===== config.mk =====
export PLATFORM = ihp-sg13g2
export DESIGN_NAME = ga_crossover_sched
export DESIGN_NICKNAME = d
export VERILOG_FILES = /design/src/rtl/ga_crossover_sched.sv
export SDC_FILE = /design/constraint.sdc
export NUM_CORES = 1
export LEC_CHECK = 0
export ABC_CLOCK_PERIOD_IN_PS = 5650
export BUFFER_PORTS_ARGS = -buffer_cell sg13g2_buf_4
export CAP_MARGIN = 10
export CORE_MARGIN = 20
export CORE_UTILIZATION = 35
export CTS_BUF_LIST = sg13g2_buf_4 sg13g2_buf_8 sg13g2_buf_16
export DETAILED_ROUTE_END_ITERATION = 12
export PLACE_DENSITY = 0.56
export REMOVE_ABC_BUFFERS = 1
export SYNTH_ARGS = -nofsm -noshare
export SYNTH_HDL_FRONTEND = slang
export SYNTH_SLANG_ARGS = --single-unit

===== constraint.sdc =====
create_clock -name clk -period 5.65 [get_ports clk]
set_input_delay 1.695 -clock clk [delete_from_list [all_inputs] [get_ports clk]]
set_output_delay 1.695 -clock clk [all_outputs]
set_load 0.005 [all_outputs]

===== src/rtl/ga_crossover_sched.sv =====
// Generation scheduler between ga_selection and ga_crossover: passes exactly cnfg_p parent pairs per
// generation, sequences up to cnfg_g generations, stops early on convergence. Define GA_SCHED_PERF_EN for perf_stall_cnt.
module ga_crossover_sched #(
  parameter int P_MAX       = 1024,
  parameter int G_MAX       = 1024,
  parameter int P_MAX_W     = $clog2(P_MAX+1),
  parameter int G_MAX_W     = $clog2(G_MAX+1),
  parameter int FIT_SCORE_W = 18
) (
  input  logic                   clk,
  input  logic                   rstn,
  input  logic                   sw_rst,
  input  logic [P_MAX_W-1:0]     cnfg_p,
  input  logic [G_MAX_W-1:0]     cnfg_g,
  input  logic [FIT_SCORE_W-1:0] cnfg_max_fit_score,
  input  logic                   start,
  input  logic                   gen_best_valid,
  input  logic [FIT_SCORE_W-1:0] gen_best_score,
  input  logic                   sel_parents_valid,
  output logic                   sel_parents_ack,
  output logic                   xo_parents_valid,
  input  logic                   xo_parents_ack,
  input  logic                   child_valid,
  input  logic                   child_ack,
  output logic                   gen_start,
  output logic [G_MAX_W-1:0]     gen_idx,
  output logic                   busy,
  output logic                   done,
`ifdef GA_SCHED_PERF_EN
  output logic [15:0]            perf_stall_cnt,
`endif
  output logic                   converged
);

  typedef enum logic [2:0] {IDLE, GSTART, RUN, DRAIN, CHECK, DONE} state_t;

  state_t                 state;
  logic [P_MAX_W-1:0]     issued_cnt, accepted_cnt, cfg_p;
  logic [G_MAX_W-1:0]     cfg_g;
  logic [FIT_SCORE_W-1:0] cfg_thr, best_reg;
  logic                   best_valid_seen, acc_err;

  logic                   gate_open, in_flow, xo_hs, ch_hs, ch_ok, best_cap;
  logic [P_MAX_W-1:0]     iss_nx, acc_nx;

  assign in_flow          = (state == RUN) || (state == DRAIN);
  assign gate_open        = (state == RUN) && (issued_cnt < cfg_p);
  assign xo_parents_valid = sel_parents_valid & gate_open;
  assign sel_parents_ack  = xo_parents_ack & gate_open;
  assign xo_hs            = xo_parents_valid & xo_parents_ack;
  assign ch_hs            = child_valid & child_ack & in_flow;
  // A child accept may land in the same cycle as its own pair's issue, so bound against iss_nx.
  assign ch_ok            = ch_hs && (accepted_cnt < iss_nx);
  assign iss_nx           = issued_cnt + P_MAX_W'(xo_hs);
  assign acc_nx           = accepted_cnt + P_MAX_W'(ch_ok);
  assign best_cap         = gen_best_valid && (state == GSTART || in_flow);

  always_ff @(posedge clk or negedge rstn) begin
    if (!rstn) begin
      state <= IDLE;       issued_cnt <= '0;  accepted_cnt <= '0;  gen_idx <= '0;
      best_reg <= '0;      best_valid_seen <= 1'b0;  acc_err <= 1'b0;
      cfg_p <= '0;         cfg_g <= '0;       cfg_thr <= '0;
      gen_start <= 1'b0;   busy <= 1'b0;      done <= 1'b0;        converged <= 1'b0;
    end else if (sw_rst) begin
      state <= IDLE;       issued_cnt <= '0;  accepted_cnt <= '0;  gen_idx <= '0;
      best_reg <= '0;      best_valid_seen <= 1'b0;  acc_err <= 1'b0;
      cfg_p <= '0;         cfg_g <= '0;       cfg_thr <= '0;
      gen_start <= 1'b0;   busy <= 1'b0;      done <= 1'b0;        converged <= 1'b0;
    end else begin
      gen_start <= 1'b0;
      acc_err   <= acc_err | (ch_hs & ~ch_ok);
      if (best_cap) begin
        best_reg        <= gen_best_score;
        best_valid_seen <= 1'b1;
      end
      case (state)
        IDLE, DONE: if (start) begin
          cfg_p <= cnfg_p;  cfg_g <= cnfg_g;  cfg_thr <= cnfg_max_fit_score;
          gen_idx <= '0;    issued_cnt <= '0; accepted_cnt <= '0;  best_valid_seen <= 1'b0;
          done <= 1'b0;     converged <= 1'b0;
          busy <= 1'b1;     gen_start <= 1'b1;
          state <= GSTART;
        end
        GSTART: state <= RUN;
        RUN: begin
          issued_cnt   <= iss_nx;
          accepted_cnt <= acc_nx;
          if (iss_nx == cfg_p) state <= (acc_nx == cfg_p) ? CHECK : DRAIN;
        end
        DRAIN: begin
          accepted_cnt <= acc_nx;
          if (acc_nx == cfg_p) state <= CHECK;
        end
        CHECK: begin
          if (best_valid_seen && (best_reg >= cfg_thr)) begin
            state <= DONE;  done <= 1'b1;  converged <= 1'b1;  busy <= 1'b0;
          end else if (gen_idx == cfg_g - G_MAX_W'(1)) begin
            state <= DONE;  done <= 1'b1;  converged <= 1'b0;  busy <= 1'b0;
          end else begin
            gen_idx <= gen_idx + G_MAX_W'(1);
            issued_cnt <= '0;  accepted_cnt <= '0;  best_valid_seen <= 1'b0;
            gen_start <= 1'b1;
            state <= GSTART;
          end
        end
        default: state <= IDLE;
      endcase
    end
  end

  // Children accepted beyond what was issued means the crossover side broke protocol.
  acc_never_exceeds_issue: assert property (@(posedge clk) disable iff (!rstn) !acc_err);

`ifdef GA_SCHED_PERF_EN
  logic stall;
  assign stall = in_flow && ((sel_parents_valid && !xo_parents_ack) || (child_valid && !child_ack));

  always_ff @(posedge clk or negedge rstn) begin
    if (!rstn)                      perf_stall_cnt <= '0;
    else if (sw_rst)                perf_stall_cnt <= '0;
    else if (state == GSTART)       perf_stall_cnt <= '0;
    else if (stall && perf_stall_cnt != 16'hFFFF) perf_stall_cnt <= perf_stall_cnt + 16'd1;
  end
`endif

endmodule


===== ihp-sg13g2_excerpts/config.mk =====
# From ihp-sg13g2/config.mk (excerpt)
# The design's config.mk overrides what is set with ?=.
export DONT_USE_CELLS += \
sg13g2_lgcp_1 \
sg13g2_sighold \
sg13g2_slgcp_1 \
sg13g2_dfrbp_2
export IO_PLACER_V ?= Metal2
export IO_PLACER_H ?= Metal3
export MIN_ROUTING_LAYER    ?= Metal2
export MAX_ROUTING_LAYER    ?= Metal5

===== ihp-sg13g2_excerpts/tech.lef =====
# From ihp-sg13g2/lef/sg13g2_tech.lef (excerpt)
LAYER Metal2
  TYPE ROUTING ;
  DIRECTION VERTICAL ;
  PITCH 0.48 ;
  WIDTH 0.20 ;
END Metal2
LAYER Metal3
  TYPE ROUTING ;
  DIRECTION HORIZONTAL ;
  PITCH 0.42 ;
  WIDTH 0.20 ;
END Metal3
LAYER Metal4
  TYPE ROUTING ;
  DIRECTION VERTICAL ;
  PITCH 0.48 ;
  WIDTH 0.20 ;
END Metal4
LAYER Metal5
  TYPE ROUTING ;
  DIRECTION HORIZONTAL ;
  PITCH 0.42 ;
  WIDTH 0.20 ;
END Metal5
# From ihp-sg13g2/lef/sg13g2_stdcell.lef (excerpt)
SITE CoreSite
  CLASS CORE ;
  SIZE 0.48 BY 3.78 ;
END CoreSite

===== ihp-sg13g2_excerpts/setRC.tcl =====
# From ihp-sg13g2/setRC.tcl (excerpt)
# kohm/um and pF/um, for estimates until the routed wires are extracted.
set_layer_rc -layer Metal2 -resistance 2.53519E-03 -capacitance 1.69121E-04
set_layer_rc -layer Metal3 -resistance 1.54329E-03 -capacitance 1.82832E-04
set_layer_rc -layer Metal4 -resistance 6.31424E-04 -capacitance 1.66454E-04
set_layer_rc -layer Metal5 -resistance 6.84051E-04 -capacitance 8.57431E-05
set_wire_rc -signal -resistance 2.07259E-03 -capacitance 1.73072E-04
set_wire_rc -clock -resistance 2.48603E-03 -capacitance 1.44812E-04

===== ihp-sg13g2_excerpts/cells.lib =====
/* An excerpt, not the whole library; the values are those that the flow read. Cells: for some kinds
   of gate, the type with the most instances after synthesis of run 1. Some cells of the worst setup
   path after synthesis of run 1 are included. Delay tables are given for some arcs of that path,
   cut to the rows and columns near its slews and loads. Of an arc's conditions, only those that set
   its delay on the path are kept. Further tables are examples, with their first few index points
   only. Everything else is left out. */
/* ihp-sg13g2/lib/sg13g2_stdcell_typ_1p20V_25C.lib */
library (sg13g2_stdcell_typ_1p20V_25C) {
  delay_model : table_lookup;
  capacitive_load_unit (1,pf);
  leakage_power_unit : "1pW";
  time_unit : "1ns";
  voltage_unit : "1V";
  nom_temperature : 25;
  nom_voltage : 1.2;
  operating_conditions (sg13g2_stdcell_typ_1p20V_25C) {
    process : 1;
    temperature : 25;
    voltage : 1.2;
  }
  power_lut_template (POWER_7x7ds1) {
    variable_1 : input_transition_time;
    variable_2 : total_output_net_capacitance;
  }
  lu_table_template (TIMING_DELAY_7x7ds1) {
    variable_1 : input_net_transition;
    variable_2 : total_output_net_capacitance;
  }
  power_lut_template (passive_POWER_7x1ds1) {
    variable_1 : input_transition_time;
  }
  cell (sg13g2_a21o_2) {
    area : 14.5152;
    pin (X) {
      direction : "output";
      function : "((A1*A2)+B1)";
      timing () {
        related_pin : "A1";
        timing_sense : positive_unate;
        timing_type : combinational;
        when : "!B1";
        cell_rise (TIMING_DELAY_7x7ds1) {
          index_1 ("0.0186, 0.0966, 0.174");
          index_2 ("0.001, 0.0468");
          values ( \
            "0.086373, 0.163742", \
            "0.124011, 0.201969", \
            "0.15128, 0.230672" \
          );
        }
      }
    }
    pin (A1) {
      direction : "input";
      capacitance : 0.00289873;
      rise_capacitance : 0.00286464;
      fall_capacitance : 0.00293283;
    }
    pin (A2) {
      direction : "input";
      capacitance : 0.00289238;
      rise_capacitance : 0.00291945;
      fall_capacitance : 0.00286531;
    }
    pin (B1) {
      direction : "input";
      capacitance : 0.00274853;
      rise_capacitance : 0.00279527;
      fall_capacitance : 0.00270179;
    }
  }
  cell (sg13g2_and4_1) {
    area : 14.5152;
    pin (X) {
      direction : "output";
      function : "(A*B*C*D)";
      timing () {
        related_pin : "C";
        timing_sense : positive_unate;
        timing_type : combinational;
        cell_rise (TIMING_DELAY_7x7ds1) {
          index_1 ("0.0186, 0.0966, 0.174");
          index_2 ("0.001, 0.0234");
          values ( \
            "0.135677, 0.218892", \
            "0.163985, 0.247489", \
            "0.185561, 0.270213" \
          );
        }
      }
    }
    pin (A) {
      direction : "input";
      capacitance : 0.00236977;
      rise_capacitance : 0.0023564;
      fall_capacitance : 0.00238314;
    }
    pin (B) {
      direction : "input";
      capacitance : 0.00249579;
      rise_capacitance : 0.00253026;
      fall_capacitance : 0.00246131;
    }
    pin (C) {
      direction : "input";
      capacitance : 0.00249119;
      rise_capacitance : 0.00253497;
      fall_capacitance : 0.00244741;
    }
    pin (D) {
      direction : "input";
      capacitance : 0.00249915;
      rise_capacitance : 0.00255237;
      fall_capacitance : 0.00244592;
    }
  }
  cell (sg13g2_dfrbpq_1) {
    area : 48.9888;
    cell_leakage_power : 510.516;
    pin (Q) {
      direction : "output";
      function : "IQ";
    }
    pin (CLK) {
      direction : "input";
      capacitance : 0.00276968;
      rise_capacitance : 0.00296935;
      fall_capacitance : 0.00253673;
      internal_power () {
        rise_power (passive_POWER_7x1ds1) {
          index_1 ("0.0186, 0.0966");
          values ( \
            "0.0110468, 0.0106605" \
          );
        }
      }
    }
    pin (D) {
      direction : "input";
      capacitance : 0.00141962;
      rise_capacitance : 0.00140953;
      fall_capacitance : 0.00142972;
    }
    pin (RESET_B) {
      direction : "input";
      capacitance : 0.00508666;
      rise_capacitance : 0.00509659;
      fall_capacitance : 0.00507838;
    }
    ff (IQ,IQN) {
      clear : "RESET_B'";
      clocked_on : "CLK";
      next_state : "D";
    }
  }
  cell (sg13g2_inv_1) {
    area : 5.4432;
    cell_leakage_power : 63.0032;
    pin (Y) {
      direction : "output";
      function : "!(A)";
    }
    pin (A) {
      direction : "input";
      capacitance : 0.00286745;
      rise_capacitance : 0.0029192;
      fall_capacitance : 0.00281571;
    }
  }
  cell (sg13g2_nand2_1) {
    area : 7.2576;
    cell_leakage_power : 81.2456;
    pin (Y) {
      direction : "output";
      function : "!(A*B)";
      internal_power () {
        related_pin : "B";
        rise_power (POWER_7x7ds1) {
          index_1 ("0.0186, 0.0966, 0.174");
          index_2 ("0.001, 0.0234, 0.039");
          values ( \
            "0.00191815, 0.00206323, 0.00203896", \
            "0.00176814, 0.00192937, 0.00193448", \
            "0.00188254, 0.00186873, 0.00190522" \
          );
        }
      }
    }
    pin (A) {
      direction : "input";
      capacitance : 0.00288593;
      rise_capacitance : 0.00292764;
      fall_capacitance : 0.00284422;
    }
    pin (B) {
      direction : "input";
      capacitance : 0.00297812;
      rise_capacitance : 0.00309603;
      fall_capacitance : 0.0028602;
    }
  }
  cell (sg13g2_nand2b_2) {
    area : 14.5152;
    pin (Y) {
      direction : "output";
      function : "!(!A_N*B)";
      timing () {
        related_pin : "B";
        timing_sense : negative_unate;
        timing_type : combinational;
        cell_fall (TIMING_DELAY_7x7ds1) {
          index_1 ("0.0186, 0.0966");
          index_2 ("0.001, 0.0468, 0.078");
          values ( \
            "0.0274965, 0.129096, 0.195818", \
            "0.0485484, 0.170376, 0.237851" \
          );
        }
      }
    }
    pin (A_N) {
      direction : "input";
      capacitance : 0.00219968;
      rise_capacitance : 0.00223209;
      fall_capacitance : 0.00216728;
    }
    pin (B) {
      direction : "input";
      capacitance : 0.00561566;
      rise_capacitance : 0.00570838;
      fall_capacitance : 0.00552294;
    }
  }
  cell (sg13g2_nor4_2) {
    area : 21.7728;
    pin (Y) {
      direction : "output";
      function : "!(A+B+C+D)";
      timing () {
        related_pin : "B";
        timing_sense : negative_unate;
        timing_type : combinational;
        cell_fall (TIMING_DELAY_7x7ds1) {
          index_1 ("0.0186, 0.0966");
          index_2 ("0.001, 0.0468");
          values ( \
            "0.028477, 0.0832335", \
            "0.0602531, 0.130685" \
          );
        }
      }
    }
    pin (A) {
      direction : "input";
      capacitance : 0.00575888;
      rise_capacitance : 0.00569235;
      fall_capacitance : 0.0058254;
    }
    pin (B) {
      direction : "input";
      capacitance : 0.00571716;
      rise_capacitance : 0.00569981;
      fall_capacitance : 0.0057345;
    }
    pin (C) {
      direction : "input";
      capacitance : 0.00567206;
      rise_capacitance : 0.00570015;
      fall_capacitance : 0.00564397;
    }
    pin (D) {
      direction : "input";
      capacitance : 0.00553397;
      rise_capacitance : 0.00571868;
      fall_capacitance : 0.00534926;
    }
  }
}

# [Yosys cells after proc, flatten, opt, wreduce, memory -nomap -nowiden]
# Cells that the tools add are included.
[word_totals] reg_bits=99 latch_bits=0 ram_bits=0 mem_bits_ro=0 in_bits=67 elab_cells=114 n_memories=0
[op_classes] add_sub_neg=4 n_mul=0 div_mod_pow=0 n_lt_le_gt_ge=3 eq_ne=14 shift=0 muxes=54 bitwise_logic=5 n_reduce_logical=21
[op_table] op="11-bit 2-to-1 mux" count=14
[op_table] op="18-bit 2-to-1 mux" count=5
[op_table] op="11-bit one-hot mux with 3 select lines" count=2
[op_table] op="11-bit equality test" count=3
[op_table] op="11-bit by 1-bit adder with 11-bit output" count=2
[op_table] op="11-bit less-than comparator" count=2
[op_table] op="11-bit one-hot mux with 2 select lines" count=1
[op_table] op="3-bit 2-to-1 mux" count=7
[op_table] op="1-bit 2-to-1 mux" count=19
[op_table] op="18-bit >= comparator" count=1
[op_table] op="3-bit one-hot mux with 5 select lines" count=1
[op_table] op="4-bit AND reduction" count=3
[op_table] op="11-bit by 1-bit adder with 11-bit output (second input constant)" count=1
[op_table] op="11-bit by 1-bit subtractor with 11-bit output (second input constant)" count=1
[op_table] op="1-bit one-hot mux with 2 select lines" count=5
[op_table] op="3-bit != test (second input constant)" count=3
[op_table] op="4-bit nonzero test" count=2
[op_table] op="3-bit by 2-bit equality test with 1-bit output (second input constant)" count=2
[op_table] op="3-bit equality test (second input constant)" count=2
[op_table] op="3-bit by 2-bit != test with 1-bit output (second input constant)" count=2
[op_table] op="3-bit AND reduction" count=2
[op_table] op="2-bit nonzero test" count=3
[op_table] op="1-bit AND" count=5
[op_table] op="1-bit logical AND" count=4
[op_table] op="7 further kinds" count=9

# [Logic depth before layout (Yosys ltp)]
# Gate-level depths: netlist of run 1.
[logic_depth] word_depth=13 ltp_mapped=19

# [Worst setup path after synthesis of run 1]
# No wires, ideal clock.
[synth_timing] kind="input-to-reg" from="in xo_parents_ack" to="reg state[0]" arrival_time_ns=3.541 required_time_ns=5.528 slack_ns=1.987 path_stages=17 cell_sequence="and4_1 buf_4 nand2b_2 or3_1 o21ai_1 buf_4 nand3_1 buf_4 a221oi_1 and3_2 a21o_2 buf_8 and4_1 nor4_2 a22oi_1 and4_1 o21ai_1"
[synth_between] elab_chain_len=10 word_cells_on_any_way=14 classes_between="2 x add/sub; 1 x order compare; 4 x eq/ne; 4 x mux; 1 x bitwise; 2 x reduce/logical"
[synth_rtl] element="start, declared" line_no="22" text="input logic xo_parents_ack,"
[synth_rtl] element="1-bit AND (*)" line_no="50" text="assign xo_hs = xo_parents_valid & xo_parents_ack;"
[synth_rtl] element="11-bit by 1-bit adder with 11-bit output (*)" line_no="54" text="assign iss_nx = issued_cnt + P_MAX_W'(xo_hs);"
[synth_rtl] element="11-bit less-than comparator" line_no="53" text="assign ch_ok = ch_hs && (accepted_cnt < iss_nx);"
[synth_rtl] element="1-bit logical AND" line_no="53"
[synth_rtl] element="11-bit by 1-bit adder with 11-bit output" line_no="55" text="assign acc_nx = accepted_cnt + P_MAX_W'(ch_ok);"
[synth_rtl] element="11-bit equality test" line_no="88, 92"
[synth_rtl] element="3-bit 2-to-1 mux (2 in series)" line_no="88" text="if (iss_nx == cfg_p) state <= (acc_nx == cfg_p) ? CHECK : DRAIN;"
[synth_rtl] element="3-bit one-hot mux with 5 select lines" line_no="76" text="case (state)"
[synth_rtl] element="3-bit 2-to-1 mux" line_no="64" text="end else if (sw_rst) begin"
[synth_rtl] element="end signal, assigned" line_no="88"
[synth_rtl] element="end, declared" line_no="37" text="state_t state;"
# Every way passes the cells marked *; elsewhere a longest branch is shown, timed or not. The select of a mux whose other input is x is not followed.
# A chain may end at the register's enable or synchronous reset.

# [Worst setup path after layout of run 1]
# Ends and elaborated chain as after synthesis.

# [Use of the excerpt's cells after synthesis of run 1]
[synth_cells_by_type] cell="dfrbpq_1" count=99 total_area_um2=4849.9
[synth_cells_by_type] cell="nand2_1" count=87 total_area_um2=631.4
[synth_cells_by_type] cell="inv_1" count=86 total_area_um2=468.1
[synth_cells_by_type] cell="and4_1" count=8 total_area_um2=116.1
[synth_cells_by_type] cell="nor4_2" count=4 total_area_um2=87.1
[synth_cells_by_type] cell="nand2b_2" count=2 total_area_um2=29.0
[synth_cells_by_type] cell="a21o_2" count=1 total_area_um2=14.5
[synth_cells_by_type] cell="other types (30)" count=591 total_area_um2=5816.6
[synth_cells_by_type] cell="all cells" count=878 total_area_um2=12012.8

# [Cell delays on the worst setup path before layout of run 1]
# No wires, ideal clock.
[synth_path_start] kind="input-to-reg" input_arrival_ns=1.6950
[synth_arcs] cell="and4_1" arc="C -> X" edge_in_out="rise -> rise" input_transition_ns=0.0000 fanout=1 load_cap_pF=0.0039 cell_delay_ns=0.1395 t_out_ns=1.8345
[synth_arcs] cell="buf_4" arc="A -> X" edge_in_out="rise -> rise" input_transition_ns=0.0426 fanout=4 load_cap_pF=0.0146 cell_delay_ns=0.0948 t_out_ns=1.9294
[synth_arcs] cell="nand2b_2" arc="B -> Y" edge_in_out="rise -> fall" input_transition_ns=0.0330 fanout=3 load_cap_pF=0.0083 cell_delay_ns=0.0482 t_out_ns=1.9775
[synth_arcs] cell="or3_1" arc="C -> X" edge_in_out="fall -> fall" input_transition_ns=0.0414 fanout=2 load_cap_pF=0.0063 cell_delay_ns=0.1388 t_out_ns=2.1162
[synth_arcs] cell="o21ai_1" arc="A2 -> Y" edge_in_out="fall -> rise" input_transition_ns=0.0452 fanout=1 load_cap_pF=0.0039 cell_delay_ns=0.0889 t_out_ns=2.2052
[synth_arcs] cell="buf_4" arc="A -> X" edge_in_out="rise -> rise" input_transition_ns=0.0785 fanout=10 load_cap_pF=0.0332 cell_delay_ns=0.1295 t_out_ns=2.3347
[synth_arcs] cell="nand3_1" arc="C -> Y" edge_in_out="rise -> fall" input_transition_ns=0.0516 fanout=1 load_cap_pF=0.0036 cell_delay_ns=0.0837 t_out_ns=2.4184
[synth_arcs] cell="buf_4" arc="A -> X" edge_in_out="fall -> fall" input_transition_ns=0.0720 fanout=5 load_cap_pF=0.0184 cell_delay_ns=0.1002 t_out_ns=2.5186
[synth_arcs] cell="a221oi_1" arc="B1 -> Y" edge_in_out="fall -> rise" input_transition_ns=0.0307 fanout=1 load_cap_pF=0.0026 cell_delay_ns=0.1137 t_out_ns=2.6323
[synth_arcs] cell="and3_2" arc="B -> X" edge_in_out="rise -> rise" input_transition_ns=0.1023 fanout=2 load_cap_pF=0.0086 cell_delay_ns=0.1704 t_out_ns=2.8027
[synth_arcs] cell="a21o_2" arc="A1 -> X" edge_in_out="rise -> rise" input_transition_ns=0.0453 fanout=1 load_cap_pF=0.0087 cell_delay_ns=0.1123 t_out_ns=2.9150
[synth_arcs] cell="buf_8" arc="A -> X" edge_in_out="rise -> rise" input_transition_ns=0.0366 fanout=7 load_cap_pF=0.0254 cell_delay_ns=0.0742 t_out_ns=2.9892
[synth_arcs] cell="and4_1" arc="B -> X" edge_in_out="rise -> rise" input_transition_ns=0.0269 fanout=1 load_cap_pF=0.0057 cell_delay_ns=0.1482 t_out_ns=3.1374
[synth_arcs] cell="nor4_2" arc="B -> Y" edge_in_out="rise -> fall" input_transition_ns=0.0495 fanout=1 load_cap_pF=0.0031 cell_delay_ns=0.0439 t_out_ns=3.1813
[synth_arcs] cell="a22oi_1" arc="A1 -> Y" edge_in_out="fall -> rise" input_transition_ns=0.0376 fanout=3 load_cap_pF=0.0088 cell_delay_ns=0.1073 t_out_ns=3.2886
[synth_arcs] cell="and4_1" arc="D -> X" edge_in_out="rise -> rise" input_transition_ns=0.1139 fanout=2 load_cap_pF=0.0064 cell_delay_ns=0.1925 t_out_ns=3.4811
[synth_arcs] cell="o21ai_1" arc="A1 -> Y" edge_in_out="rise -> fall" input_transition_ns=0.0523 fanout=1 load_cap_pF=0.0014 cell_delay_ns=0.0598 t_out_ns=3.5410
[synth_path_end] arrival_time_ns=3.5410 required_time_ns=5.5276 slack_ns=1.9867

==> parameters.txt, run 1 <==
Parameter                              Value

Pwr
  Maximum vdd drop    approximately 0.0045 V
  Pwr/cell area    173 nW/um^2
  Leak Pwr    roughly 1300 nW
  Switching power summed over all nets    0.624 mW
  Clock power frac    between 20% and 30%
  Internal power contribution    roughly 1.8 mW
  Part of the power in combinational logic    23.6%
  Fraction of power consumed by sequential logic    about half
  Share of total power consumed by net switching    26.2%

Detailed routing
  Number of DRC violations after detailed routing    0
  Per-cell routed wire length    between 20 and 30 um
  Total Wirelength    25.8 mm
  Number of routed nets with antenna violations    0
  Detailed-route via count    6167
  First-iteration detailed-routing DRC count    between 200 and 300
  Average vias per placed instance    ~6.4
  Count of TritonRoute iterations in the first routing pass    4

Placed design
  Final HPWL DP    just over 20 mm
  GP Congestion    ~0.53
  Port buffer count    83
  Number of cells in the design after placement    approximately 940

STA
  Final period util    between 70% and 80%
  Worst hold slack across all endpoints    about 0.3 ns
  Worst Tran Pin Value    between 0.3 and 0.4 ns
  Worst slew slack as a fraction of its limit    ~84%
  Number of max-slew violations in the final report    0
  Top achievable clock speed    between 200 and 250 MHz
  Number of setup violations in the final report    0
  Maximum clock skew at final layout    about 0.0079 ns
  Number of max-fanout violations in the final report    1
  Setup Total Neg Slack    0 ns
  Unrepaired setup endpoints after global routing    false
  Hold Fails Final Rpt    0
  Min Tclk post-route    between 4 and 5 ns

Critical path
  Minimum setup slack among reg-to-reg paths    2.49 ns
  Worst path bufs/invs    2
  Depth of the critical timing path with buffers and inverters included    15
  CP Launch Type    primary input
  Critical-path cell list    buf_4, and4_1, nand2b_2, or3_1, o21ai_1, buf_1, nand3_1, a221oi_1, and3_2, a21o_2, a21oi_2, a21o_1, a22oi_1, and4_1, o21ai_1
  Beginning of the critical path    xo_parents_ack
  Setup crit end    state[0]$_DFFE_PN0P_
  Slowest stage cell on the critical path    o21ai_1
  Worst-path maximum fanout    8
  Data required time of the critical path    ~6 ns
  Number of cells on the worst reg-to-reg path    15
  Startpoint of the most critical register-to-register path    state[1]$_DFFE_PN0P_
  Delay of the slowest cell on the worst path    between 0.2 and 0.3 ns
  Arrival time at the worst endpoint    4.19 ns
  Nature of the critical path endpoint    register
  Worst R2R End    state[0]$_DFFE_PN0P_
  Cell family with most CP delay    simple AND/OR/NAND/NOR gates
  Kind of critical path    in2reg

Synthesis
  Cell area after synthesis    between 10000 and 15000 um^2
  Mapped Avg Cell Area    roughly 14 um^2
  Most area-hungry cell type in the Yosys netlist    dfrbpq_1
  Count of mapped cells out of synthesis    878
  Count of yosys warnings during synthesis    1
  Post-synthesis sequential area ratio    roughly two fifths
  Biggest area contributors in the synthesized netlist    dfrbpq_1 (40%), o21ai_1 (6.3%), a21oi_1 (5.4%)
  Library cells used by synthesis    37
  FF+latch count, synth    just under 100
  Synth top area share    40.4%
  Dominant synthesized flop cell    dfrbpq_1

Outcome
  Run status    finished with violations
  Violations in the final reports    max-fanout violations

Cells and area
  FILL cells    2126
  Antenna diode instance count    0
  Fraction of layout instances using a drive strength above 1    around an eighth
  Final nets    around 1.0k
  Area growth from synthesis to layout    14.7%
  Non-filler cells in the finished layout    971

CTS
  Clock Latency Late Sink    about 0.30 ns
  CTS tree    built
  CTS Root Cell    buf_8
  Clock edge transition at the registers on the reported setup and hold paths    roughly 0.03 ns
  Hold_buf cts    0
  Maximum clock insertion buffer count    2
  Clock buffer count from CTS    17
  Number of H-tree levels    4
  Count of cells resized by post-cts repair    0
  TritonCTS Sinks    99
  Buffer count from post-CTS setup fixing    0

Min path
  Path category of the worst min-delay check    reg2reg
  Source of the worst hold timing path    best_reg[3]$_DFFE_PN0P_

Die
  Core area    around 34000 um^2
  Die height    roughly 230 um
  Standard-cell rows    between 40 and 50
  Die Wd    225 um
  Num ports    84
  Initial core utilization    a little over a third
  Full die area    about 50000 um^2
  Number of tap cells inserted    0

Global routing
  Global-route total usage across every layer    6.82%
  Pin count of the biggest net entering global routing    17
  Global-route wire length before repair    approximately 41 mm
  Via count of the first global-routing pass    ~6.3k
  Grt total ovfl    0
  Antenna violations before repair    0

Run
  # Max-Cap Violations    0
-- cell usage after synthesis (3+ instances only) --
cell       n
a21o_1    12
a21oi_1   72
a21oi_2    5
a221oi_1  16
a22oi_1   57
and2_1    18
and3_1     9
and4_1     8
buf_1     60
buf_2     10
buf_4      9
dfrbpq_1  99
inv_1     86
mux2_1     6
nand2_1   87
nand2b_1  30
nand3_1   22
nand3b_1   8
nand4_1   15
nor2_1    68
nor2b_1   19
nor3_1    22
nor4_1     5
nor4_2     4
o21ai_1   83
or2_1      5
or3_1      3
or4_1      4
xnor2_1   15
xor2_1    11
-- cell families after synthesis --
family	share of synthesized area, %
simple gates	25.0
mux	0.906
xor+xnor	3.14
flops	40.4
buf+inv	9.76
compound gates	20.8
-- metal layers --
| metal | wire length, um | vias to the layer above | global-route usage [%] |
|---|---|---|---|
| Metal2 | 12700 | 2804 | 15.7 |
| Metal1 | - | 3241 | - |
| Metal3 | 12600 | 120 | 11.9 |
| Metal5 | 2 | - | 0 |
| Metal4 | 586 | 2 | 0 |
-- how the worst min path moves through the flow --
stage,endpoint,slack [ns],cells past startpoint
6_report,best_reg[3]$_DFFE_PN0P_,0.30,2
2_1_floorplan,best_reg[13]$_DFFE_PN0P_,0.27,2
4_1_cts,cfg_thr[7]$_DFFE_PN0P_,0.30,2
5_1_grt,best_reg[4]$_DFFE_PN0P_,0.32,2
3_5_place_dp,cfg_thr[7]$_DFFE_PN0P_,0.29,2
3_3_place_gp,cfg_thr[7]$_DFFE_PN0P_,0.29,2
-- power by group through the flow --
stage / combinational, mW / clock (mW) / sequential [mW]
6_report: 0.562 / 0.658 / 1.16
5_1_grt: 0.637 / 0.700 / 1.17
4_1_cts: 0.568 / 0.674 / 1.16
3_5_place_dp: 0.565 / 0 / 1.17
3_3_place_gp: 0.562 / 0 / 1.17
2_1_floorplan: 0.376 / 0 / 1.15
-- worst reg2reg max path: stages, from the launching register on --
cell	delay, ns
dfrbpq_1	0.26
nor2b_2	0.29
and4_1	0.27
nand2b_2	0.08
or3_1	0.15
o21ai_1	0.27
buf_1	0.24
nand3_1	0.26
a221oi_1	0.18
and3_2	0.18
a21o_2	0.16
a21oi_2	0.11
a21o_1	0.13
a22oi_1	0.17
and4_1	0.22
o21ai_1	0.06
-- cell type report --
type	instances	area (um^2)	area share, %
Clock buffer	17	749	5.44
Clock inverter	13	70.8	0.514
Inverter	86	468	3.40
Multi-Input combinational cell	612	5990	43.5
Sequential cell	99	4850	35.2
Timing Repair Buffer	144	1650	12.0
-- placed cells by master, fill, tap and decap left out, types with 2 or more instances in the layout --
cell,count
or2_1,5
nand4_1,15
buf_1,61
nand2_1,87
mux2_1,6
a22oi_1,57
a221oi_1,16
or4_1,4
nand2b_1,30
nand3_1,22
a21o_1,12
nor4_2,4
nor2_1,68
a21oi_2,5
dfrbpq_1,99
nand2b_2,2
buf_4,83
buf_16,16
or3_1,3
and3_1,9
and4_1,8
nor3_1,22
nand3b_1,8
xnor2_1,15
and2_1,18
inv_1,99
nor3_2,2
o21ai_1,83
xor2_1,11
a21oi_1,72
nor2b_1,19
nor4_1,5
-- per-stage QoR --
step	instance area [um^2]	setup slack (ns)	util, %	power, mW
finish	13800	1.64	41.1	2.38
global route	13800	1.49	41.1	2.51
CTS	13800	1.71	41.1	2.40
detailed placement	13000	1.38	38.6	1.73
global placement	13000	1.47	38.6	1.73
floorplan	11300	1.58	-	1.53
Power figures use the tool's default switching activity.
==> run 2, diff against run 1 <==
- ABC_CLOCK_PERIOD_IN_PS: 5650 -> 3700
- clock period: 5.65 -> 3.7 ns (I/O delays scaled with it)
==> run 2 against run 1 <==
Against the previous run:
- sequential cell count stayed put
- sequential share of layout area is 0.065 points lower
- largest cell class unchanged
- sequential power is 53% higher
- wire length hardly changed
- the flow still finishes with violations (max-fanout violations)
- hold slack worse by 0.0016 ns
- core utilization is 0.076 points higher
- critical path depth is 1 higher
- design area is 0.18% higher
- register-to-register slack worse by 1.8 ns
- critical path type unchanged
- count of clock-buffer cells in the layout stayed put
- power is 53% higher
- largest power group unchanged
==> parameters.txt, run 2 (same netlist as run 1, synthesis figures left out) <==
Parameter                              Value

Outcome
  Run status    finished with violations
  Violations in the final reports    max-fanout violations

CTS
  Hold_buf cts    0 (unchanged)
  Clock buffer count from CTS    17 (unchanged)
  Number of H-tree levels    4 (unchanged)
  TritonCTS Sinks    99 (unchanged)
  CTS Root Cell    buf_8
  Clock Latency Late Sink    0.30 ns (about the same)
  Count of cells resized by post-cts repair    0 (unchanged)
  Clock edge transition at the registers on the reported setup and hold paths    0.03 ns (about the same)
  CTS tree    built
  Buffer count from post-CTS setup fixing    0 (unchanged)
  Maximum clock insertion buffer count    2 (unchanged)

Critical path
  Number of cells on the worst reg-to-reg path    16 (+1)
  Minimum setup slack among reg-to-reg paths    0.69 ns (-1.80 ns)
  Data required time of the critical path    3.88 ns (-1.96 ns)
  Beginning of the critical path    xo_parents_ack
  Kind of critical path    in2reg
  Nature of the critical path endpoint    register
  Worst-path maximum fanout    8 (unchanged)
  Setup crit end    state[0]$_DFFE_PN0P_
  Startpoint of the most critical register-to-register path    state[1]$_DFFE_PN0P_
  Arrival time at the worst endpoint    3.44 ns (-0.75 ns)
  Worst R2R End    state[0]$_DFFE_PN0P_
  CP Launch Type    primary input

STA
  Number of max-slew violations in the final report    0 (unchanged)
  Worst slew slack as a fraction of its limit    85.3% (+1.1 points)
  Hold Fails Final Rpt    0 (unchanged)
  Setup Total Neg Slack    0 ns (unchanged)
  Number of max-fanout violations in the final report    1 (unchanged)
  Maximum clock skew at final layout    0.00522 ns (-0.00264 ns)
  Top achievable clock speed    roughly 310 MHz
  Min Tclk post-route    roughly 3.3 ns
  Number of setup violations in the final report    0 (unchanged)
  Final period util    a little under 90%
  Worst Tran Pin Value    0.369 ns (-0.0266 ns)
  Unrepaired setup endpoints after global routing    false

Global routing
  Grt total ovfl    0 (unchanged)
  Global-route wire length before repair    40.8 mm (+0.68%)
  Pin count of the biggest net entering global routing    17 (unchanged)
  Antenna violations before repair    0 (unchanged)
  Via count of the first global-routing pass    6375 (+1.4%)
  Global-route total usage across every layer    6.89% (+0.070 points)

Detailed routing
  Number of routed nets with antenna violations    0 (unchanged)
  Detailed-route via count    6162 (-0.081%)
  Average vias per placed instance    6.33 (-0.39%)
  WL Metal2    12.7 mm (+0.66%)
  Uppermost layer routed    Metal5
  Per-cell routed wire length    26.5 um (-0.39%)
  Metal3 wire length    12.6 mm (+0.20%)
  Count of TritonRoute iterations in the first routing pass    4 (unchanged)
  First-iteration detailed-routing DRC count    212 (-16%)
  Total Wirelength    25.8 mm (about the same)
  Routed length on Metal4    442 um (-25%)
  Number of DRC violations after detailed routing    0 (unchanged)

Cells and area
  Area growth from synthesis to layout    14.9%
  Fin area    13800 um^2 (+0.18%)
  Fraction of layout instances using a drive strength above 1    12.2% (+0.17 points)
  Commonest cells after routing, fill and taps aside    inv_1 (99), dfrbpq_1 (99), nand2_1 (87), o21ai_1 (83), buf_4 (83)
  Non-filler cells in the finished layout    974 (+0.31%)
  Final nets    1030 (+0.29%)
  Post-layout util    41.2% (+0.076 points)
  Antenna diode instance count    0 (unchanged)

Run
  # Max-Cap Violations    0 (unchanged)

Die
  Initial core utilization    35.8% (unchanged)
  Die Wd    225 um (unchanged)
  Full die area    50800 um^2 (unchanged)
  Core area    33500 um^2 (unchanged)
  Standard-cell rows    48 (unchanged)
  Num ports    84 (unchanged)
  Die height    225 um (unchanged)
  Number of tap cells inserted    0 (unchanged)

Pwr
  Clock power frac    27.5% (-0.2 points)
  Switching power summed over all nets    0.958 mW (+54%)
  Internal power contribution    2.68 mW (+53%)
  Fraction of power consumed by sequential logic    48.7% (about the same)
  Leak Pwr    1300 nW (-0.36%)
  Part of the power in combinational logic    23.7% (about the same)
  Maximum vdd drop    0.00435 V (-3.6%)
  Pwr/cell area    264 nW/um^2 (+53%)
  Sum of internal, switching and leakage power    3.64 mW (+53%)
  Share of total power consumed by net switching    26.3% (+0.11 points)

Placed design
  Cell area after placement    13000 um^2 (+0.20%)
  GP Congestion    0.533 (+0.93%)
  Port buffer count    83 (unchanged)
  Final HPWL DP    20.6 mm (+0.74%)
  Number of cells in the design after placement    944 (+0.32%)

Min path
  Path category of the worst min-delay check    reg2reg
run 2: how the worst min path moves through the flow:
stage                                   startpoint                        to  cells after the start
after detailed placement    cfg_thr[0]$_DFFE_PN0P_    cfg_thr[0]$_DFFE_PN0P_                      2
after CTS                  best_reg[3]$_DFFE_PN0P_   best_reg[3]$_DFFE_PN0P_                      2
final                     best_reg[13]$_DFFE_PN0P_  best_reg[13]$_DFFE_PN0P_                      2
after global routing        cfg_thr[5]$_DFFE_PN0P_    cfg_thr[5]$_DFFE_PN0P_                      2
after global placement      cfg_thr[0]$_DFFE_PN0P_    cfg_thr[0]$_DFFE_PN0P_                      2
after floorplan           best_reg[13]$_DFFE_PN0P_  best_reg[13]$_DFFE_PN0P_                      2
run 2: metrics by stage:
stage | hold WS (ns) | setup slack, ns
after floorplan | 0.271 | 0.213
after global placement | 0.288 | 0.279
after detailed placement | 0.293 | 0.226
after CTS | 0.302 | 0.523
after global routing | 0.314 | 0.312
final | 0.296 | 0.448
run 2: routing by layer:
metal,global-route usage [%],vias up
Metal4,0,4
Metal5,0,-
Metal3,12.0,87
Metal1,-,3246
Metal2,15.9,2825
run 2: worst max-delay path, cell delays in order:
cell	delay (ns)
buf_4	0.07
and4_1	0.20
nand2b_2	0.08
or3_1	0.15
o21ai_1	0.10
buf_1	0.19
buf_1	0.19
a21oi_1	0.11
nor4_2	0.13
nand4_1	0.18
a21o_2	0.24
a21oi_2	0.13
o21ai_1	0.09
a22oi_1	0.16
and4_1	0.23
o21ai_1	0.07
run 2: cell type report:
type,count,area (um^2)
Inverter,86,468
Clock inverter,13,70.8
Clock buffer,17,749
Multi-Input combinational cell,612,5990
Sequential cell,99,4850
Timing Repair Buffer,147,1670
Fill cell,2148,19700
run 2: power groups by stage:
stage | clock network, mW | logic [mW] | registers, mW
after floorplan | 0 | 0.574 | 1.76
after global placement | 0 | 0.860 | 1.79
after detailed placement | 0 | 0.865 | 1.79
after CTS | 1.02 | 0.869 | 1.78
after global routing | 1.06 | 0.972 | 1.79
final | 1.00 | 0.864 | 1.77
==> run 3, diff against run 2 <==
- ABC_AREA: not set -> 1
- CORE_UTILIZATION: 35 -> 50
- PLACE_DENSITY: 0.56 -> 0.75
==> run 3 against run 2 <==
Against the previous run:
- the flow still finishes with violations (max-fanout violations)
- sequential share of layout area grew 3.3 points
- critical path depth up 17
- critical endpoint unchanged
- wire length is 20% lower
- design area down 8.3%
- combinational power decreased by 12%
- critical path type unchanged
==> parameters.txt, run 3 <==
Parameter                              Value

Synthesis
  Dominant synthesized flop cell    dfrbpq_1
  Biggest area contributors in the synthesized netlist    dfrbpq_1 (47%), nand2_1 (12%), o21ai_1 (8.2%)
  Synth top area share    47.3% (+6.9 points)
  Cell area after synthesis    10200 um^2 (-15%)
  FF+latch count, synth    99 (unchanged)
  Most frequent cell after synthesis    nand2_1
  Count of yosys warnings during synthesis    1 (unchanged)
  Library cells used by synthesis    30 (-19%)
  Post-synthesis sequential area ratio    47.3% (+6.9 points)
  Most area-hungry cell type in the Yosys netlist    dfrbpq_1
  Top post-synthesis cells by count    nand2_1 (176), inv_1 (109), dfrbpq_1 (99), o21ai_1 (93), nor2_1 (60)
  Count of mapped cells out of synthesis    749 (-15%)
  Mapped Avg Cell Area    13.7 um^2 (about the same)

Cells and area
  Fraction of layout instances using a drive strength above 1    18.8% (+6.5 points)
  Area growth from synthesis to layout    23.4%
  Final nets    962 (-6.6%)
  Post-layout util    63.5% (+22 points)
  Fin area    12700 um^2 (-8.3%)
  Commonest cells after routing, fill and taps aside    nand2_1 (166), inv_1 (119), o21ai_1 (93), dfrbpq_1 (93), buf_4 (83)
  Non-filler cells in the finished layout    906 (-7.0%)
  Most frequent standard cell in the layout excluding fill and tap cells    nand2_1
  Antenna diode instance count    0 (unchanged)

CTS
  Clock Latency Late Sink    0.30 ns (about the same)
  TritonCTS Sinks    99 (unchanged)
  Maximum clock insertion buffer count    2 (unchanged)
  Number of H-tree levels    4 (unchanged)
  CTS tree    built
  CTS Root Cell    buf_8
  Clock buffer count from CTS    17 (unchanged)
  Clock edge transition at the registers on the reported setup and hold paths    0.03 ns (about the same)

Min path
  Source of the worst hold timing path    best_valid_seen$_DFF_PN0_
  Hold Path Sink    best_valid_seen$_DFF_PN0_
  Min-Delay Path Depth    2 (unchanged)
  Path category of the worst min-delay check    reg2reg

STA
  Min Tclk post-route    3.59 ns (+0.336 ns)
  Worst Tran Pin Value    0.464 ns (+0.0953 ns)
  Maximum clock skew at final layout    0.00589 ns (+0.000673 ns)
  Number of max-slew violations in the final report    0 (unchanged)
  Number of setup violations in the final report    0 (unchanged)
  Top achievable clock speed    279 MHz (-9.4%)
  Final period util    97.0% (+9.1 points)
  Worst slew slack as a fraction of its limit    81.5% (-3.8 points)
  Hold Fails Final Rpt    0 (unchanged)
  Number of max-fanout violations in the final report    1 (unchanged)

Critical path
  Number of cells on the worst reg-to-reg path    45 (+29)
  Minimum setup slack among reg-to-reg paths    0.19 ns (-0.50 ns)
  CP Launch Type    primary input
  Nature of the critical path endpoint    register
  Arrival time at the worst endpoint    3.77 ns (+0.33 ns)
  Worst R2R End    state[0]$_DFFE_PN0P_
  Delay of the slowest cell on the worst path    0.16 ns (-0.08 ns)
  Startpoint of the most critical register-to-register path    issued_cnt[1]$_DFFE_PN0P_
  Most common cell on crit path    nand2_2
  Worst-path maximum fanout    4 (-4)
  Slowest stage cell on the critical path    nand3_1
  Kind of critical path    in2reg
  Data required time of the critical path    3.88 ns (about the same)

Detailed routing
  Per-cell routed wire length    22.9 um (-14%)
  Count of TritonRoute iterations in the first routing pass    4 (unchanged)
  Total Wirelength    20.7 mm (-20%)
  Average vias per placed instance    5.77 (-8.8%)
  Number of routed nets with antenna violations    0 (unchanged)
  First-iteration detailed-routing DRC count    295 (+39%)
  Detailed-route via count    5226 (-15%)
  Number of DRC violations after detailed routing    0 (unchanged)

Global routing
  Via count of the first global-routing pass    5423 (-15%)
  Global-route total usage across every layer    8.47% (+1.6 points)
  Grt total ovfl    0 (unchanged)
  Antenna violations before repair    0 (unchanged)
  Pin count of the biggest net entering global routing    17 (unchanged)
  Global-route wire length before repair    33.3 mm (-19%)

Pwr
  Pwr/cell area    277 nW/um^2 (+4.9%)
  Maximum vdd drop    0.00662 V (+52%)
  Leak Pwr    540 nW (-58%)

Die
  Standard-cell rows    37 (-23%)
  Core area    19900 um^2 (-41%)
  Initial core utilization    51.4% (+16 points)
  Die Wd    183 um (-19%)
  Num ports    84 (unchanged)
  Number of tap cells inserted    0 (unchanged)
  Die height    183 um (-19%)
  Full die area    33600 um^2 (-34%)

Placed design
  GP Congestion    0.542 (+1.7%)
  Final HPWL DP    16.5 mm (-20%)
  Port buffer count    83 (unchanged)
  Cell area after placement    11700 um^2 (-10%)
  Number of cells in the design after placement    868 (-8.1%)

Outcome
  Violations in the final reports    max-fanout violations
  Run status    finished with violations

Run
  # Max-Cap Violations    0 (unchanged)
==> run 3: layout make-up <==
cell class / instances / area, um^2
clock inverters: 13 / 70.8
inverters: 114 / 646
multi-input cells: 512 / 4620
fillers: 1025 / 7290
clock buffers: 17 / 749
repair buffers: 151 / 1700
flip-flops and latches: 99 / 4860
==> run 3: stage by stage <==
stage	setup TNS (ns)	worst slack, ns	power, mW	hold slack [ns]
after floorplan	0	0.0473	2.23	0.267
after global placement	0	0.00757	2.46	0.285
after detailed placement	-0.175	-0.0688	2.49	0.286
after CTS	0	0.182	3.49	0.294
after global routing	-0.109	-0.0426	3.65	0.306
final	0	0.112	3.50	0.296
==> run 3: kinds of logic (layout without fill, tap and decap cells) <==
kind of cell    after synthesis  in the layout  synth area share [%]
xor+xnor                     31             31                  4.39
flops                        99             99                  47.3
simple gates                348            348                  27.7
buf+inv                     138            295                  8.27
compound gates              133            133                  12.3
==> run 3: timing repair <==
item                       4_1_cts  5_1_grt
gates resized for setup          0       27
setup endpoints to repair        0        7
setup buffers                    0        8
hold buffers                     0        0
==> run 3: worst max-delay path by stage <==
| stage | start | to | slack, ns | cells after the start |
|---|---|---|---|---|
| after floorplan | xo_parents_ack | state[0]$_DFFE_PN0P_ | 0.05 | 27 |
| after global placement | xo_parents_ack | state[0]$_DFFE_PN0P_ | 0.008 | 35 |
| after detailed placement | xo_parents_ack | state[0]$_DFFE_PN0P_ | -0.07 | 29 |
| after CTS | cfg_g[1]$_DFFE_PN0P_ | gen_idx[10]$_DFFE_PN0P_ | 0.18 | 35 |
| after global routing | sel_parents_valid | state[2]$_DFFE_PN0P_ | -0.04 | 33 |
| final | sel_parents_valid | state[0]$_DFFE_PN0P_ | 0.11 | 33 |
==> run 3: routing by layer <==
| layer | vias up | GRT usage [%] | routed length, um |
|---|---|---|---|
| Metal5 | - | 0 | 0 |
| Metal4 | 0 | 0.0134 | 723 |
| Metal3 | 146 | 13.3 | 9050 |
| Metal2 | 2308 | 21.5 | 10900 |
| Metal1 | 2772 | - | - |
==> run 3: critical path, delay by kind of cell <==
kind,cells,cell delay (ns)
AO/OA/AOI/OAI,1,0.12
AND/OR/NAND/NOR,29,2.35
buffers and inverters,3,0.20
==> run 3: power by group <==
group	switching (mW)	internal (mW)
Combinational	0.455	0.301
Clock	0.332	0.658
Sequential	0.0785	1.67
